[src/rtl/ppu_scroll_pkg.sv]
// Shared constants for the PPU scroll / VRAM address stage.
package ppu_scroll_pkg;

  localparam int V_W = 15;

  // CPU register selects seen by this stage.
  typedef enum logic [2:0] {
    RS_CTRL0  = 3'd0,
    RS_STATUS = 3'd2,
    RS_SCROLL = 3'd5,
    RS_ADDR   = 3'd6,
    RS_DATA   = 3'd7
  } rs_e;

  // Field slices of the VRAM address (V and T share the layout).
  localparam int FY_MSB = 14;
  localparam int FY_LSB = 12;
  localparam int NT_V   = 11;
  localparam int NT_H   = 10;
  localparam int CY_MSB = 9;
  localparam int CY_LSB = 5;
  localparam int CX_MSB = 4;
  localparam int CX_LSB = 0;

  // Last visible tile row; rows 30/31 hold attribute data.
  localparam logic [4:0] COARSE_Y_LAST = 5'd29;

endpackage

[src/rtl/ppu_vaddr_incr.sv]
// Render-time update of V: coarse-X / Y increments and T->V copies.
module ppu_vaddr_incr
  import ppu_scroll_pkg::*;
(
  input  logic [14:0] v,
  input  logic [14:0] t,
  input  logic        inc_x,
  input  logic        inc_y,
  input  logic        copy_h,
  input  logic        copy_v,
  output logic [14:0] v_next
);

  logic [2:0] fy;
  logic [4:0] cy;
  logic [4:0] cx;

  assign fy = v[FY_MSB:FY_LSB];
  assign cy = v[CY_MSB:CY_LSB];
  assign cx = v[CX_MSB:CX_LSB];

  // Increments first, then copies, so a copy wins on any shared field.
  always_comb begin
    v_next = v;
    if (inc_x) begin
      if (cx == 5'd31) begin
        v_next[CX_MSB:CX_LSB] = '0;
        v_next[NT_H]          = ~v[NT_H];
      end else begin
        v_next[CX_MSB:CX_LSB] = cx + 5'd1;
      end
    end
    if (inc_y) begin
      if (fy != 3'd7) begin
        v_next[FY_MSB:FY_LSB] = fy + 3'd1;
      end else begin
        v_next[FY_MSB:FY_LSB] = '0;
        if (cy == COARSE_Y_LAST) begin
          v_next[CY_MSB:CY_LSB] = '0;
          v_next[NT_V]          = ~v[NT_V];
        end else if (cy == 5'd31) begin
          v_next[CY_MSB:CY_LSB] = '0;
        end else begin
          v_next[CY_MSB:CY_LSB] = cy + 5'd1;
        end
      end
    end
    if (copy_h) begin
      v_next[NT_H]          = t[NT_H];
      v_next[CX_MSB:CX_LSB] = t[CX_MSB:CX_LSB];
    end
    if (copy_v) begin
      v_next[FY_MSB:NT_V]   = t[FY_MSB:NT_V];
      v_next[CY_MSB:CY_LSB] = t[CY_MSB:CY_LSB];
    end
  end

endmodule

[src/rtl/ppu_scroll_vaddr.sv]
// Scroll / VRAM address registers (T, V, fine X, write toggle W).
module ppu_scroll_vaddr #(
  parameter bit RD_INC = 1'b1,
  parameter int V_W    = ppu_scroll_pkg::V_W
) (
  input  logic           PCLK,
  input  logic           n_RES,
  input  logic           ACC,
  input  logic [2:0]     RS,
  input  logic           RnW,
  input  logic [7:0]     DB_in,
  input  logic           I_1_32,
  input  logic           RENDER_EN,
  input  logic           INC_X,
  input  logic           INC_Y,
  input  logic           COPY_H,
  input  logic           COPY_V,
  output logic [V_W-1:0] V,
  output logic [V_W-1:0] T,
  output logic [2:0]     FINE_X,
  output logic           W
);

  import ppu_scroll_pkg::*;

  rs_e            rs_sel;
  logic [V_W-1:0] t_d;
  logic [V_W-1:0] v_d;
  logic [V_W-1:0] v_render;
  logic [2:0]     fx_d;
  logic           w_d;
  logic           v_cpu;

  assign rs_sel = rs_e'(RS);

  ppu_vaddr_incr u_incr (
    .v      (V),
    .t      (T),
    .inc_x  (INC_X  & RENDER_EN),
    .inc_y  (INC_Y  & RENDER_EN),
    .copy_h (COPY_H & RENDER_EN),
    .copy_v (COPY_V & RENDER_EN),
    .v_next (v_render)
  );

  // CPU register decode; a CPU write of V suppresses the render update.
  always_comb begin
    t_d   = T;
    v_d   = V;
    fx_d  = FINE_X;
    w_d   = W;
    v_cpu = 1'b0;
    if (ACC) begin
      case (rs_sel)
        RS_CTRL0: begin
          if (!RnW) t_d[11:10] = DB_in[1:0];
        end
        RS_STATUS: begin
          if (RnW) w_d = 1'b0;
        end
        RS_SCROLL: begin
          if (!RnW) begin
            if (!W) begin
              t_d[4:0] = DB_in[7:3];
              fx_d     = DB_in[2:0];
              w_d      = 1'b1;
            end else begin
              t_d[14:12] = DB_in[2:0];
              t_d[9:5]   = DB_in[7:3];
              w_d        = 1'b0;
            end
          end
        end
        RS_ADDR: begin
          if (!RnW) begin
            if (!W) begin
              t_d[13:8] = DB_in[5:0];
              t_d[14]   = 1'b0;
              w_d       = 1'b1;
            end else begin
              t_d[7:0] = DB_in;
              w_d      = 1'b0;
              v_d      = t_d;
              v_cpu    = 1'b1;
            end
          end
        end
        RS_DATA: begin
          if (!RnW || RD_INC) begin
            v_d   = V + (I_1_32 ? V_W'(32) : V_W'(1));
            v_cpu = 1'b1;
          end
        end
        default: ;
      endcase
    end
    if (!v_cpu) v_d = v_render;
  end

  // State registers, cleared asynchronously.
  always_ff @(posedge PCLK or negedge n_RES) begin
    if (!n_RES) begin
      T      <= '0;
      V      <= '0;
      FINE_X <= '0;
      W      <= 1'b0;
    end else begin
      T      <= t_d;
      V      <= v_d;
      FINE_X <= fx_d;
      W      <= w_d;
    end
  end

endmodule

[config.mk]
export PLATFORM = asap7
export DESIGN_NAME = ppu_scroll_vaddr
export DESIGN_NICKNAME = d
export VERILOG_FILES = /design/src/rtl/ppu_scroll_pkg.sv /design/src/rtl/ppu_vaddr_incr.sv /design/src/rtl/ppu_scroll_vaddr.sv
export SDC_FILE = /design/constraint.sdc
export NUM_CORES = 1
export LEC_CHECK = 0
export BUFFER_PORTS_ARGS = -buffer_cell BUFx4_ASAP7_75t_R
export CORE_ASPECT_RATIO = 0.5
export CORE_MARGIN = 0.75
export CORE_UTILIZATION = 52
export CORNER = WC
export DETAILED_ROUTE_END_ITERATION = 12
export GPL_ROUTABILITY_DRIVEN = 1
export PLACE_DENSITY = 0.79
export SLEW_MARGIN = 20
export SYNTH_ARGS = -nofsm -noshare
export SYNTH_HDL_FRONTEND = slang
export SYNTH_SLANG_ARGS = --single-unit
[constraint.sdc]
# times in ps, capacitances in fF
create_clock -name PCLK -period 390 [get_ports PCLK]
set_input_delay 19.5 -clock PCLK [delete_from_list [all_inputs] [get_ports PCLK]]
set_output_delay 19.5 -clock PCLK [all_outputs]
set_load 1 [all_outputs]
==> summary.md, run 1 <==
The H-tree generated during clock tree synthesis spans 2 levels. After detailed routing, the number of remaining DRC violations is 0. The sum of internal, switching and leakage power is 0.000487 W, and the number of DRC markers after the initial detailed-route iteration is 108.

The peak ir drop on the vdd network is 0.00389 V, and the area taken by multi-input logic gates is 24.7 um2. The number of placed instances, taps included, is 480. The run finished, with violations left.

The layer with the highest usage was M2. Critical path launch point type: a register. The number of buffers between clock root and the deepest sink was 2; the number of placed I/O pins was 55.

The first detailed-routing pass took 4 iterations. TritonCTS built the clock tree. The run gives 0.114 as the global-route usage over all layers.

In this run the power density over the cells is 9180 nW/um2. For the worst setup path, the data arrival time is 466 ps. The number of register bits inferred by synthesis is 34, and the estimated wirelength of the detail-placed design is 755 um. The number of pins with negative max-slew slack in the final report is 0, and the clock-pin transition on the worst setup and hold timing paths is 33 ps. The number of vias per cell is 7.30, and the final critical path time including I/O delays and setup is 412 ps. Along the worst path, the maximum fanout reaches 5. The max-slew headroom at the worst pin came out at 0.385. The logs give 334 for the number of instances in the synthesized netlist and 121 um for the total length of routed M4 wires.

By area the synthesized netlist is led by DFFASRHQNx1 (31%), OA21x2 (8.1%), AO21x1 (7.8%), NAND2x1 (7.0%), XNOR2x2 (6.2%). Fill cells in the final layout number 418. The clock insertion delay at the later pin of the skew report is 79 ps. The post-layout worst setup margin came out at -22.1 ps. After floorplanning, the core was sized to cover 78.1 um2.

The root buffer cell is BUFx4. The sequential area share after synthesis was 0.311. Timing would allow up to 2430 MHz. The worst register-to-register path begins at V[3].

The run gives 5 as the total CTS buffers. The path type of the worst min-delay path was in -> async. Tracing the worst setup path back leads to its startpoint at V[3]. The analysis attributes to cell leakage a power of 553 nW.

From synthesis to final layout, the design area changed by 27.8%. The checks that failed: negative setup slack. The tools report the M3 routed wirelength as 480 um.

Clock tree synthesis found a total of 34 sinks. Dividing the synthesized area by the synthesized cell count gives 0.124 um2. Setup repair after global routing could not meet its margin everywhere. For this run, the post-layout net count is 474. The die extent in x was 14.1 um. The routed via count came out at 3,651. The critical path is of the reg -> reg type. STA classifies the critical path endpoint as a register.

The commonest cells after synthesis are INVx1 (43), AO21x1 (37), DFFASRHQNx1 (34), NAND2x1 (33), OA21x2 (33). The clock arrives with 4.18 ps of skew. The worst register-to-register path has a depth of 6. The tools report the utilization after layout as 0.678. The logs give 0 for the number of max-capacitance violations reported and 23 for the count of standard-cell rows.

The run gives 1550 um as the global-route wire length before repair. The count of cells in the finished layout, fillers not included, comes to 500. Setup violations remaining at the end of the flow were counted as 10.

The critical path goes through OR5x1, BUFx6f, AO21x2, OR3x1, XNOR2x2, OA21x2. On the worst path, the slowest cell contributes a delay of 96 ps. The final period utilization was 1.06; the number of nets still failing antenna checks after routing was 0. The number of global-route vias before repair is 3,349, and the transition time at the pin with the least slew margin is 197 ps.

Routability-driven placement finished with a final weighted congestion of 0.592. The share of synthesized flip-flops with an asynchronous set or reset works out to 1.00. Capture point of the worst path: V[14]. Entering global routing, the biggest net connects 35 pins.

The starting density of the core was 0.531. Adding up every negative setup slack in the final design gives -95.1 ps. The floorplan step set the die height to 7.82 um. For the worst setup path, the data required time is 443 ps. Share of final-layout standard cells stronger than drive strength 1: 0.414.

Summed over all layers, the routed wires come to 981 um. The count of buffers inserted at the top-level ports is 54. The cell with the most instances after synthesis was INVx1. The total overflow reported by the global router was 0.

The count of endpoints failing hold in the final timing report was 0. The logs give 0.0335 for the M4 track demand over resource and 0.252 for the M2 capacity usage during global routing. The largest total area in the synthesized netlist belongs to DFFASRHQNx1. The fraction of synthesized cell area taken by the top area cell type was 0.311; the wire length on M2 was 343 um. For the M3 track utilization from global routing, the log shows 0.237. The number of antenna diodes in the final layout is 0. The terminus of the critical flop-to-flop path is V[14]. The number of distinct library cell variants in the gate-level netlist after synthesis was 36; the register-to-register setup slack was -22 ps.

The die covers 110 um2. The run gives 1 as the count of yosys warnings during synthesis. The slowest library cell on the worst path is DFFASRHQNx1. After detailed routing, the average wire length per cell comes to 1.96 um. The footprint of the flip-flops and latches came out at 12.9 um2. Summing every instance area after synthesis gives 41.5 um2.

The primary flip-flop cell chosen by synthesis mapping is DFFASRHQNx1.
==> stage by stage <==
stage / cell area, um2 / setup slack [ps] / hold slack, ps
after global routing: 53.0 / -32.8 / 3.13
after floorplan: 42.9 / -54.2 / -8.75
after global placement: 50.6 / -23.0 / 50.8
final: 53.0 / -22.1 / 4.48
after detailed placement: 50.6 / -31.7 / 51.6
after CTS: 52.3 / -22.5 / 5.30
==> per-layer routing <==
metal | vias to the layer above | part of all wire
M7 | - | 0
M6 | 0 | 0
M5 | 0 | 0.037
M4 | 48 | 0.12
M3 | 302 | 0.49
M2 | 1949 | 0.35
M1 | 1352 | -
==> worst max-delay path: cells and delay by family (launching register included) <==
family	cells	cell delay [ps]
flops	1	96
simple gates	2	133
buf+inv	1	34
xor+xnor	1	47
compound gates	2	75
==> worst min-delay path by stage <==
stage | startpoint | slack (ps) | cells past startpoint | end
finish | n_RES | 4 | 4 | V[11]
global route | n_RES | 3 | 4 | V[11]
CTS | DB_in[5] | 5 | 4 | V[5]
detailed placement | n_RES | 52 | 1 | V[11]
global placement | n_RES | 51 | 1 | V[13]
floorplan | n_RES | -9 | 0 | FINE_X[0]
==> sequential cells by signal (all words and copies together) (netlist names) <==
| signal | cells |
|---|---|
| T | 15 |
| V | 15 |
| FINE_X | 3 |
| W | 1 |
==> cell families after synthesis <==
kind of cell,after synthesis,share of synthesized area
AO/OA/AOI/OAI,109,0.285
AND/OR/NAND/NOR,108,0.242
other,1,0.00105
XOR/XNOR,17,0.0657
buffers and inverters,65,0.0956
flip-flops,34,0.311
==> area by class of cell <==
class | instances | share of cell area
Timing Repair Buffer | 101 | 0.184
Inverter | 43 | 0.0355
Multi-Input combinational cell | 234 | 0.466
Tie cell | 34 | 0.0281
Clock buffer | 8 | 0.0182
Tap cell | 46 | 0.0253
Sequential cell | 34 | 0.243
==> layout by cell type, fill, tap and decap left out, drive strengths merged <==
cell | Yosys | routed
AND4 | 1 | 1
OA31 | 1 | 1
OAI21 | 5 | 5
AO22 | 2 | 2
INV | 43 | 43
AO21 | 37 | 37
OAI22 | 1 | 1
BUF | 22 | 109
AND2 | 8 | 8
AOI211 | 4 | 4
OR4 | 11 | 11
NOR3 | 2 | 2
OR3 | 16 | 16
AO33 | 1 | 1
AO32 | 2 | 2
AO221 | 5 | 5
XOR2 | 1 | 1
OA33 | 1 | 1
NAND3 | 2 | 2
XNOR2 | 16 | 16
TIEHI | 1 | 34
AOI22 | 2 | 2
OR2 | 2 | 2
DFFASRHQN | 34 | 34
OA211 | 11 | 11
AOI21 | 4 | 4
OA21 | 33 | 33
NOR2 | 18 | 18
AND3 | 13 | 13
OR5 | 2 | 2
NAND2 | 33 | 33
==> report_power, final <==
part           total (W)  switching, W  internal (W)
sequential      0.000146     0.0000231      0.000123
clock          0.0000636     0.0000284     0.0000351
combinational   0.000277      0.000114      0.000163
total           0.000487      0.000165      0.000321
==> timing repair <==
action	in CTS	in global routing
endpoints found under the setup margin	9	22
hold buffers	5	1
pin swaps	11	4
setup buffers	2	2
resized for setup	6	6
hold endpoints to repair	37	4
Power figures use the tool's default switching activity.
==> run 2: changes to the inputs <==
clock period = 370 ps   (was 390 ps; I/O delays follow)
==> summary.md, run 2 (same netlist as run 1, synthesis figures left out) <==
The number of buffers between clock root and the deepest sink is 2. Die extent in x: 14.1 um. The completed layout was analyzed and its total power is 0.000515 W. The number of H-tree branching levels is 2, and the number of sinks handled by clock tree synthesis is 34. The footprint of the flip-flops and latches was 12.9 um2. TritonCTS built the clock tree. In the final layout, the multi-input gates occupy 24.6 um2. The path type of the worst setup path is reg -> reg.

Setup violations remaining at the end of the flow were counted as 12. The total CTS buffers was 5. For the global-route wire length before repair, the log shows 1560 um. For the worst setup slack before clock tree synthesis, the log shows -51.7 ps.

The flow ran to the end, but the final reports show violations. For the number of DRC markers after the initial detailed-route iteration, the log shows 107. The utilization after layout is 0.693, and the share of final-layout standard cells stronger than drive strength 1 is 0.432. The number of vias per cell was 7.14; the core area was 78.1 um2.

0 antenna diodes ended up in the layout. The count of endpoints failing hold in the final timing report was 0; the transition time at the pin with the least slew margin was 100 ps. The final reports fail on negative setup slack. Routability-driven placement finished with a final weighted congestion of 0.571.

The tool flagged a number of max-cap violations equal to 0. The number of global-route vias before repair is 3,419, and the max-slew headroom at the worst pin is 0.688. The top cell types in the final layout, fill and taps aside, are BUFx4 (59), BUFx2 (46), INVx1 (43). The top achievable clock speed is 2390 MHz. The logs give 444 ps for the required time at the worst-slack endpoint and 4 for the count of TritonRoute iterations in the first routing pass. The starting density of the core is 0.531. The number of pins with negative max-slew slack in the final report came out at 0. Setup repair after global routing could not meet its margin everywhere.

The number of nets still failing antenna checks after routing was 0. The worst setup path is captured at a register. After global routing the overflow that remains totals 0. The die covers 110 um2.

The net total in the final layout was 492; the number of placed I/O pins was 55. Detailed placement finished with a half-perimeter wire length of 764 um. For the global-route usage over all layers, the log shows 0.112. In this run the worst path has a maximum fanout of 5. From bottom edge to top edge, the die measures 7.82 um. The detailed router placed 3,699 vias in this run. At the worst endpoint, the arrival time is 494 ps. The count of standard-cell rows is 23.

The largest registers in the layout are T (15), V (15), FINE_X (3). Dividing the detail-routed wire length by the instance count gives 1.87 um. For this design the static power due to leakage is 569 nW. The path type of the worst min-delay path is in -> reg.

The critical path launch point type is a register. The root buffer cell was BUFx4. After detailed routing, the total wire length is 968 um. Post-route DRC violation count: 0. Entering global routing, the biggest net connects 35 pins. The layout filler cell count is 419. The area added between synthesis and finish came out at 30.5%. The worst clock skew was 5.24 ps. IR analysis of the VDD net gives a maximum drop of 0.00365 V. After layout, the minimum clock period comes to 419 ps. Count of buffers inserted at the top-level ports: 54.

After clock tree synthesis, the clock-pin slew on the worst setup and hold paths is 33 ps. The power density of the placed cells is 9510 nW/um2, and the clock insertion delay at the later pin of the skew report is 80 ps. The library cell used most frequently in the layout, excluding fill and tap cells, is BUFx4. The final period utilization was 1.13; the post-layout worst setup margin was -49.1 ps.
## run 2: cell types whose count changed in the layout (fill, tap and decap cells not counted), sizes merged
cell | previous run | this run
BUF | 109 | 126
INV | 43 | 44
## run 2: repair_timing
item / in CTS / in global routing
endpoints found under the setup margin: 13 / 14
endpoints found under the hold margin: 37 / 8
resized for setup: 9 / 6
setup buffers: 2 / 4
hold buffers: 5 / 1
pin swaps: 10 / 7
## run 2: worst max-delay path, cell delays in order (launching register included)
cell and delay [ps]:
DFFASRHQNx1 95, OR5x1 105, BUFx3 47, AOI211x1 26, XNOR2x2 59, AO21x1 29
OA211x2 53
## run 2: metrics by stage
| stage | instances | instance area [um2] | hold WS, ps | TNS, ps |
|---|---|---|---|---|
| 2_1_floorplan | 367 | 42.9 | -9.75 | -428 |
| 3_5_place_dp | 496 | 51.9 | 50.4 | -430 |
| 4_1_cts | 511 | 53.3 | 5.61 | -313 |
| 3_3_place_gp | 496 | 51.9 | 49.4 | -367 |
| 5_1_grt | 518 | 54.1 | 7.45 | -463 |
| 6_report | 518 | 54.1 | 6.41 | -359 |
## run 2: routing by layer
| metal | vias to the layer above | global-route usage | wire, um |
|---|---|---|---|
| M7 | - | 0 | 0 |
| M6 | 0 | 0 | 0 |
| M5 | 0 | 0.0260 | 37 |
| M4 | 47 | 0.0288 | 114 |
| M3 | 292 | 0.234 | 473 |
| M2 | 1972 | 0.254 | 342 |
| M1 | 1388 | - | - |
## run 2: layout make-up
| cell class | instances | share of cell area |
|---|---|---|
| Sequential cell | 34 | 0.238 |
| Tap cell | 46 | 0.0248 |
| Multi-Input combinational cell | 234 | 0.455 |
| Inverter | 43 | 0.0347 |
| Clock buffer | 7 | 0.0121 |
| Tie cell | 34 | 0.0275 |
| Clock inverter | 1 | 0.00135 |
| Timing Repair Buffer | 119 | 0.207 |
## run 2: path summary, 6_finish.rpt
check | startpoint | end | slack (ps) | cells after the start
hold reg to reg | T[9] | T[9] | 104 | 2
hold / removal | DB_in[5] | V[5] | 6 | 4
setup / recovery | V[4] | V[11] | -49 | 6
min in group asynchronous | n_RES | V[12] | 11 | 4
max in group asynchronous | n_RES | T[1] | 237 | 6
setup reg to reg | V[4] | V[11] | -49 | 6
## run 2: report_power, final
group,total [W],switching (W),internal (W)
sequential,0.000154,0.0000246,0.000130
combinational,0.000307,0.000124,0.000183
clock,0.0000535,0.0000295,0.0000241
total,0.000515,0.000178,0.000336
